### config.mk
export PLATFORM = ihp-sg13g2
export DESIGN_NAME = serial_out_arbiter
export DESIGN_NICKNAME = d
export VERILOG_FILES = /design/src/rtl/serial_out_arbiter_pkg.sv /design/src/rtl/serial_out_arbiter_rr_arbiter.sv /design/src/rtl/serial_out_arbiter.sv
export SDC_FILE = /design/constraint.sdc
export NUM_CORES = 1
export LEC_CHECK = 0
export BUFFER_PORTS_ARGS = -buffer_cell sg13g2_buf_4
export CORE_ASPECT_RATIO = 1.2
export CORE_MARGIN = 20
export CORE_UTILIZATION = 45
export CTS_CLUSTER_SIZE = 5
export DETAILED_ROUTE_END_ITERATION = 10
export HOLD_SLACK_MARGIN = 0.15
export PLACE_DENSITY = 0.75
export SETUP_SLACK_MARGIN = 0.02
export SYNTH_ARGS = -nofsm -noshare
export SYNTH_HDL_FRONTEND = slang
export SYNTH_HIERARCHICAL = 1
export SYNTH_SLANG_ARGS = --single-unit
### constraint.sdc
create_clock -name clk -period 2.1 [get_ports clk]
set_input_delay 0.315 -clock clk [delete_from_list [all_inputs] [get_ports clk]]
set_output_delay 0.315 -clock clk [all_outputs]
set_load 0.005 [all_outputs]
### src/rtl/serial_out_arbiter_pkg.sv
// rtl/serial_out_arbiter_pkg.sv - shared state encoding and width helper for the serial output arbiter
package serial_out_arbiter_pkg;

  typedef enum logic {
    ST_IDLE  = 1'b0,
    ST_SHIFT = 1'b1
  } state_e;

  // Index/counter width; never narrower than one bit so degenerate sizes still elaborate
  function automatic int clog2_min1(input int v);
    return (v > 1) ? $clog2(v) : 1;
  endfunction

endpackage

### src/rtl/serial_out_arbiter_rr_arbiter.sv
// rtl/serial_out_arbiter_rr_arbiter.sv - combinational round-robin pick starting at the pointer lane
module rr_arbiter
  import serial_out_arbiter_pkg::*;
#(
  parameter int N    = 4,
  parameter int ID_W = clog2_min1(N)
) (
  input  logic [N-1:0]    valid_i,
  input  logic [ID_W-1:0] ptr_i,
  output logic [N-1:0]    grant_o,
  output logic [ID_W-1:0] idx_o,
  output logic            any_o
);

  logic [ID_W-1:0] idx;

  always_comb begin
    grant_o = '0;
    idx_o   = '0;
    any_o   = 1'b0;
    idx     = '0;
    for (int k = 0; k < N; k++) begin
      idx = ID_W'((int'(ptr_i) + k) % N);
      if (!any_o && valid_i[idx]) begin
        any_o        = 1'b1;
        grant_o[idx] = 1'b1;
        idx_o        = idx;
      end
    end
  end

endmodule

### src/rtl/serial_out_arbiter.sv
// rtl/serial_out_arbiter.sv - round-robin lane grant, W-bit capture and bit-serial shift-out with co on last bit
module serial_out_arbiter
  import serial_out_arbiter_pkg::*;
#(
  parameter int N         = 4,
  parameter int W         = 25,
  parameter int MSB_FIRST = 1
) (
  input  logic                      clk,
  input  logic                      rst,
  input  logic [N-1:0]              req_valid,
  input  logic [N*W-1:0]            req_data,
  output logic [N-1:0]              req_ready,
  input  logic                      hold,
  output logic                      out_en,
  output logic                      out_bit,
  output logic                      out_co,
  output logic [clog2_min1(N)-1:0]  grant_id,
  output logic                      busy
);

  localparam int CNT_W = clog2_min1(W);
  localparam int ID_W  = clog2_min1(N);

  state_e          state_q, state_d;
  logic [W-1:0]    shift_q, shift_d;
  logic [CNT_W-1:0] cnt_q, cnt_d;
  logic [ID_W-1:0] ptr_q, ptr_d;
  logic [ID_W-1:0] gid_q, gid_d;

  logic [N-1:0]    arb_grant;
  logic [ID_W-1:0] arb_idx;
  logic            arb_any;
  logic            shifting, last, accept;
  logic [W-1:0]    win_word;

  rr_arbiter #(.N(N), .ID_W(ID_W)) u_arb (
    .valid_i (req_valid),
    .ptr_i   (ptr_q),
    .grant_o (arb_grant),
    .idx_o   (arb_idx),
    .any_o   (arb_any)
  );

  assign win_word = req_data[int'(arb_idx)*W +: W];

  always_comb begin
    shifting = (state_q == ST_SHIFT) && !hold;
    last     = shifting && (cnt_q == CNT_W'(W - 1));
    // Reset gates acceptance so no ready pulse escapes while rst is held low
    accept   = rst && arb_any && ((state_q == ST_IDLE) || last);

    state_d = state_q;
    shift_d = shift_q;
    cnt_d   = cnt_q;
    ptr_d   = ptr_q;
    gid_d   = gid_q;

    if (shifting) begin
      shift_d = (MSB_FIRST != 0) ? {shift_q[W-2:0], 1'b0} : {1'b0, shift_q[W-1:1]};
      cnt_d   = cnt_q + CNT_W'(1);
    end
    if (last) begin
      state_d = ST_IDLE;
      cnt_d   = '0;
    end
    // Accept on the last-bit cycle overrides the IDLE return: zero-bubble back-to-back
    if (accept) begin
      state_d = ST_SHIFT;
      shift_d = win_word;
      cnt_d   = '0;
      gid_d   = arb_idx;
      ptr_d   = (arb_idx == ID_W'(N - 1)) ? '0 : arb_idx + ID_W'(1);
    end
  end

  always_ff @(posedge clk or negedge rst) begin
    if (!rst) begin
      state_q <= ST_IDLE;
      shift_q <= '0;
      cnt_q   <= '0;
      ptr_q   <= '0;
      gid_q   <= '0;
    end else begin
      state_q <= state_d;
      shift_q <= shift_d;
      cnt_q   <= cnt_d;
      ptr_q   <= ptr_d;
      gid_q   <= gid_d;
    end
  end

  assign req_ready = accept ? arb_grant : '0;
  assign out_en    = shifting;
  assign out_bit   = (MSB_FIRST != 0) ? shift_q[W-1] : shift_q[0];
  assign out_co    = last;
  assign grant_id  = gid_q;
  assign busy      = (state_q == ST_SHIFT);

endmodule

# Word level (Yosys, flattened, before mapping)
# Cells that the tools add are included.
# word_totals
regBits,35
in_bits,107
out_inout_bits,10
word_cells,82
# op_classes
n_addsub,5
n_mul,1
order_cmp,8
n_eq_ne,2
shifts,1
muxes,37
bitwise,4
n_reduce_logical,19
# op_table
op,count
$shiftx 100x8->25,1
$mux 25,2
$mux 4,5
$mux 5,3
$mux 1,14
$lt 2x3->1 const B,4
$or 4x4->4,3
$logic_and 1x1->1,11
$mux 2,5
$bmux 1 s2,4
$demux 1 s2,4
$ge 2x1->1 const B,4
$mul 2x5->7 const B,1
$add 5x1->5 const B,1
$eq 5x5->1 const B,1
$add 2x1->2 const B,2
$add 2x2->2 const B,2
$logic_not 1->1,4
$reduce_bool 2->1,2
$reduce_bool 3->1,1
$eq 2x2->1 const B,1
$logic_or 1x1->1,1
$not 1->1,1

# Longest topological paths before layout
# logic_depth
ltp_word,15
depth_mapped,8
depth_no_buf,6

# By module
# The synthesis kept the hierarchy.
# modules_own_cells
mod,instances,cells_per_inst,area_per_inst_um2,seq_area_each_um2
serial_out_arbiter,1,165,4196.7,1714.6
rr_arbiter,1,31,303.0,0.0

# Worst setup path before layout
# Ideal clock, no wire load.
# synth_path
path_kind,in2reg
from,in req_valid[1]
to,reg shift_q[24]
setup_time_ns,0.122
arrival_time_ns,1.384
t_required_ns,1.978
slack_ns,0.594
cell_stages,7
n_path_buf,2
path_cell_list,inv_2 -> a21o_1 -> a221oi_1 -> buf_8 -> buf_2 -> mux4_1 -> mux2_1
# synth_via
elab_chain_len,15
word_cells_on_any_way,28
# synth_rtl
element,line_no,source
from (decl),serial_out_arbiter.sv:11,"input logic [N-1:0] req_valid,"
$bmux 1 s2,serial_out_arbiter_rr_arbiter.sv:24,if (!any_o && valid_i[idx]) begin
$mux 1 (not written as such),serial_out_arbiter_rr_arbiter.sv:24,
$mux 1,serial_out_arbiter_rr_arbiter.sv:24,
$logic_not 1->1,serial_out_arbiter_rr_arbiter.sv:24,
$logic_and 1x1->1,serial_out_arbiter_rr_arbiter.sv:24,
$mux 1,serial_out_arbiter_rr_arbiter.sv:24,
$logic_not 1->1,serial_out_arbiter_rr_arbiter.sv:24,
$logic_and 1x1->1,serial_out_arbiter_rr_arbiter.sv:24,
$mux 1,serial_out_arbiter_rr_arbiter.sv:24,
$logic_not 1->1,serial_out_arbiter_rr_arbiter.sv:24,
$logic_and 1x1->1,serial_out_arbiter_rr_arbiter.sv:24,
$mux 2 *,serial_out_arbiter_rr_arbiter.sv:24,
named net arb_idx[0],serial_out_arbiter.sv:32,logic [ID_W-1:0] arb_idx;
$mul 2x5->7 *,serial_out_arbiter.sv:45,assign win_word = req_data[int'(arb_idx)*W +: W];
$shiftx 100x8->25 *,serial_out_arbiter.sv:45,
$mux 25 *,serial_out_arbiter.sv:68,if (accept) begin
to (signal assigned),serial_out_arbiter.sv:86,shift_q <= shift_d;
to (decl),serial_out_arbiter.sv:26,"logic [W-1:0] shift_q, shift_d;"
# Mark *: on every way through the listed nets, which the timed path passes. The rest lies on a longest branch. The select of a mux whose other input is x is not followed.
# A chain may end at the register's enable or synchronous reset.

# Final worst setup path
# layout_path
from,in req_valid[0]
to,out req_ready[1]
# layout_via
elab_chain_len,15
word_cells_on_any_way,28
# layout_rtl
element,line_no,source
$bmux 1 s2,serial_out_arbiter_rr_arbiter.sv:24,
$mux 1 (not written as such),serial_out_arbiter_rr_arbiter.sv:24,
$mux 1,serial_out_arbiter_rr_arbiter.sv:24,
$logic_not 1->1,serial_out_arbiter_rr_arbiter.sv:24,
$logic_and 1x1->1,serial_out_arbiter_rr_arbiter.sv:24,
$mux 1,serial_out_arbiter_rr_arbiter.sv:24,
$logic_not 1->1,serial_out_arbiter_rr_arbiter.sv:24,
$logic_and 1x1->1,serial_out_arbiter_rr_arbiter.sv:24,
$mux 1,serial_out_arbiter_rr_arbiter.sv:24,
$logic_not 1->1,serial_out_arbiter_rr_arbiter.sv:24,
$logic_and 1x1->1,serial_out_arbiter_rr_arbiter.sv:24,
$mux 1 *,serial_out_arbiter_rr_arbiter.sv:24,
named net arb_any,serial_out_arbiter.sv:33,logic arb_any;
$logic_and 1x1->1 * (2 in series),serial_out_arbiter.sv:51,accept = rst && arb_any && ((state_q == ST_IDLE) || last);
$mux 4 *,serial_out_arbiter.sv:93,assign req_ready = accept ? arb_grant : '0;
to (decl),serial_out_arbiter.sv:13,"output logic [N-1:0] req_ready,"
# Marked as above.

==> metrics.txt <==
Max Clock Freq=591 MHz; deepest clock path buffer count=2; commonest non-fill, non-tap cell in the layout=buf_4; Final setup viols=0; Hold Vio Cnt, Final=0; Post-CTS Resized=0; average routed wire per standard cell=31.5 um; n_taps=0; final worst setup slack=0.407 ns; Hold Path End=grant_id[1]; Hold Path Cell Cnt=1; # clock sinks=35; reg-to-reg endpoint=shift_q[24]; post-layout minimum cycle time=1.69 ns; Die H=150 um; Slew Limit Fails=0; share of post-route cells with drive strength above 1=a little over two fifths; hold crit path type=flop to flop; Syn Nets=roughly 300; drt initial violations=154; TritonCTS buffer count=9; port buffer count=116; worst-margin pin slew=0.395 ns; DRC=0; Layout Nets=444; area of the core=about 0.0096 mm^2; CTS HTree Levels=3; mean post-synth cell area=approximately 23 um^2; Via density=5.89; clock skew=0.00255 ns; global-route wire length before repair=16,000 um; setup slack at placement=roughly 0.30 ns; Tot GR Track Use=7.61%; period utilization=80.6%; Area Overhead vs Synth=41.3%; RSZ-0062 raised after global routing=no; placed insts=326; pwr dens=between 500 and 600 mW/mm^2; Worst Path Arrival=1.38 ns; Initial Util=a little under half; post-synth cell types=31; worst hold start=grant_id[1]; Cells after Synth=196; WP data required=1.78 ns; max-fanout violation count=0; initial antenna violation count=0; Fin Setup TNS=0 ns; WS Path Type=input pin to primary output; # Max-Cap Violations=0; Post-Syn Area=0.00450 mm^2; final cell count without fillers=340; FF+latch count, synth=35; post-synthesis sequential area ratio=38.1%; Root Driver=buf_4; Worst-path clk slew=0.04 ns; pin count of the biggest net entering global routing=9; Routed Antenna Nets=0; Placer Congestion=approximately 0.56; commonest non-fill, non-tap cells in the layout=buf_4 (125), mux2_1 (49), dfrbpq_1 (35), mux4_1 (25), buf_1 (23); Core Rows=28; die area=0.0196 mm^2; Max-slew headroom=a little over four fifths; status=completed; vias=2,004; worst r2r path cells=8; clock tree from TritonCTS=built; CTS Hold Bufs=0; peak supply drop=about 0.0025 V; WL final=about 11,000 um; fin util=66.2%; Crit Path Max Fanout=7; # diodes=0; IO Pins=between 100 and 150; total power=3.18 mW; Leakage=261 nW; Setup Buffers After CTS=0; CP startpoint kind=input pin; r2r startpoint=ptr_q[0]; DRT Pass-1 Iters=4; FF-to-FF setup slack=0.43 ns; endpoint type of the worst setup path=primary output; vias in the first global route=2,197; Synthesis Warnings=4; Die Width=about 130 um; grt total ovfl=0; Skew-Pair Late Insertion Delay=about 0.22 ns; detailed placement HPWL=just over 9000 um
-- metal layers --
metal	global-route usage, %	wire (um)	vias up
Metal3	10.6	4040	36
Metal4	0	157	0
Metal5	0	0	-
Metal2	21.4	6500	882
Metal1	-	-	1086
-- sequential cells by signal (all words and copies together) (netlist names) --
signal    flops
busy          1
cnt_q         5
grant_id      2
ptr_q         2
shift_q      25
-- synthesized netlist by cell type, drive strengths merged --
cell type  count  area share (%)
nor2b          7             1.5
nand3b         1            0.28
mux4          25              21
buf           13             4.1
xor2           2            0.65
nand4          4            0.97
a21o           4             1.1
a221oi         2            0.65
xnor2          1            0.32
o21ai          4            0.81
a21oi          9             1.9
nor2           6             1.1
and3           1            0.28
nand3          7             1.4
mux2          53              22
dfrbpq        35              38
and2           2            0.40
nand2b         4            0.93
inv            8             1.0
or2            1            0.24
nand2          5            0.81
or3            2            0.60
-- where the power goes --
| group | total, mW | internal (mW) | switching (mW) |
|---|---|---|---|
| clock | 0.322 | 0.164 | 0.158 |
| combinational | 1.40 | 0.939 | 0.461 |
| sequential | 1.46 | 1.33 | 0.130 |
-- logic make-up after synthesis --
kind of cell,after synthesis,synth area share (%)
compound gates,19,4.52
mux,78,42.7
simple gates,40,8.55
flops,35,38.1
xor+xnor,3,0.968
buf+inv,21,5.16
-- final cells by class --
cell class                      count  area (um^2)
Fill cell                         449         3240
Timing Repair Buffer              143         1890
Clock buffer                        9          131
Multi-Input combinational cell    140         2550
Sequential cell                    35         1710
Clock inverter                      5         27.2
Inverter                            8         47.2
-- per-stage QoR --
stage,cell area [um^2],hold WS (ns)
final,6360,0.323
after global placement,6200,0.311
after CTS,6360,0.324
after floorplan,4500,0.307
after global routing,6360,0.330
after detailed placement,6200,0.314
-- worst max path at each step --
stage | from | endpoint | slack, ns | cells past startpoint
5_1_grt | req_valid[0] | req_ready[1] | 0.28 | 9
6_report | req_valid[0] | req_ready[1] | 0.41 | 9
3_3_place_gp | req_valid[0] | shift_q[19] | 0.30 | 9
2_1_floorplan | req_valid[1] | shift_q[24] | 0.59 | 7
3_5_place_dp | req_valid[0] | shift_q[16] | 0.30 | 9
4_1_cts | req_valid[0] | req_ready[0] | 0.39 | 9
-- worst max-delay path: stages --
cell	delay [ns]
buf_4	0.07
inv_1	0.07
nand4_1	0.19
nand2_1	0.14
nor2_1	0.10
a21oi_2	0.14
buf_1	0.20
nor2b_1	0.07
buf_4	0.08
No activity file was read; power rests on OpenSTA's default activity.
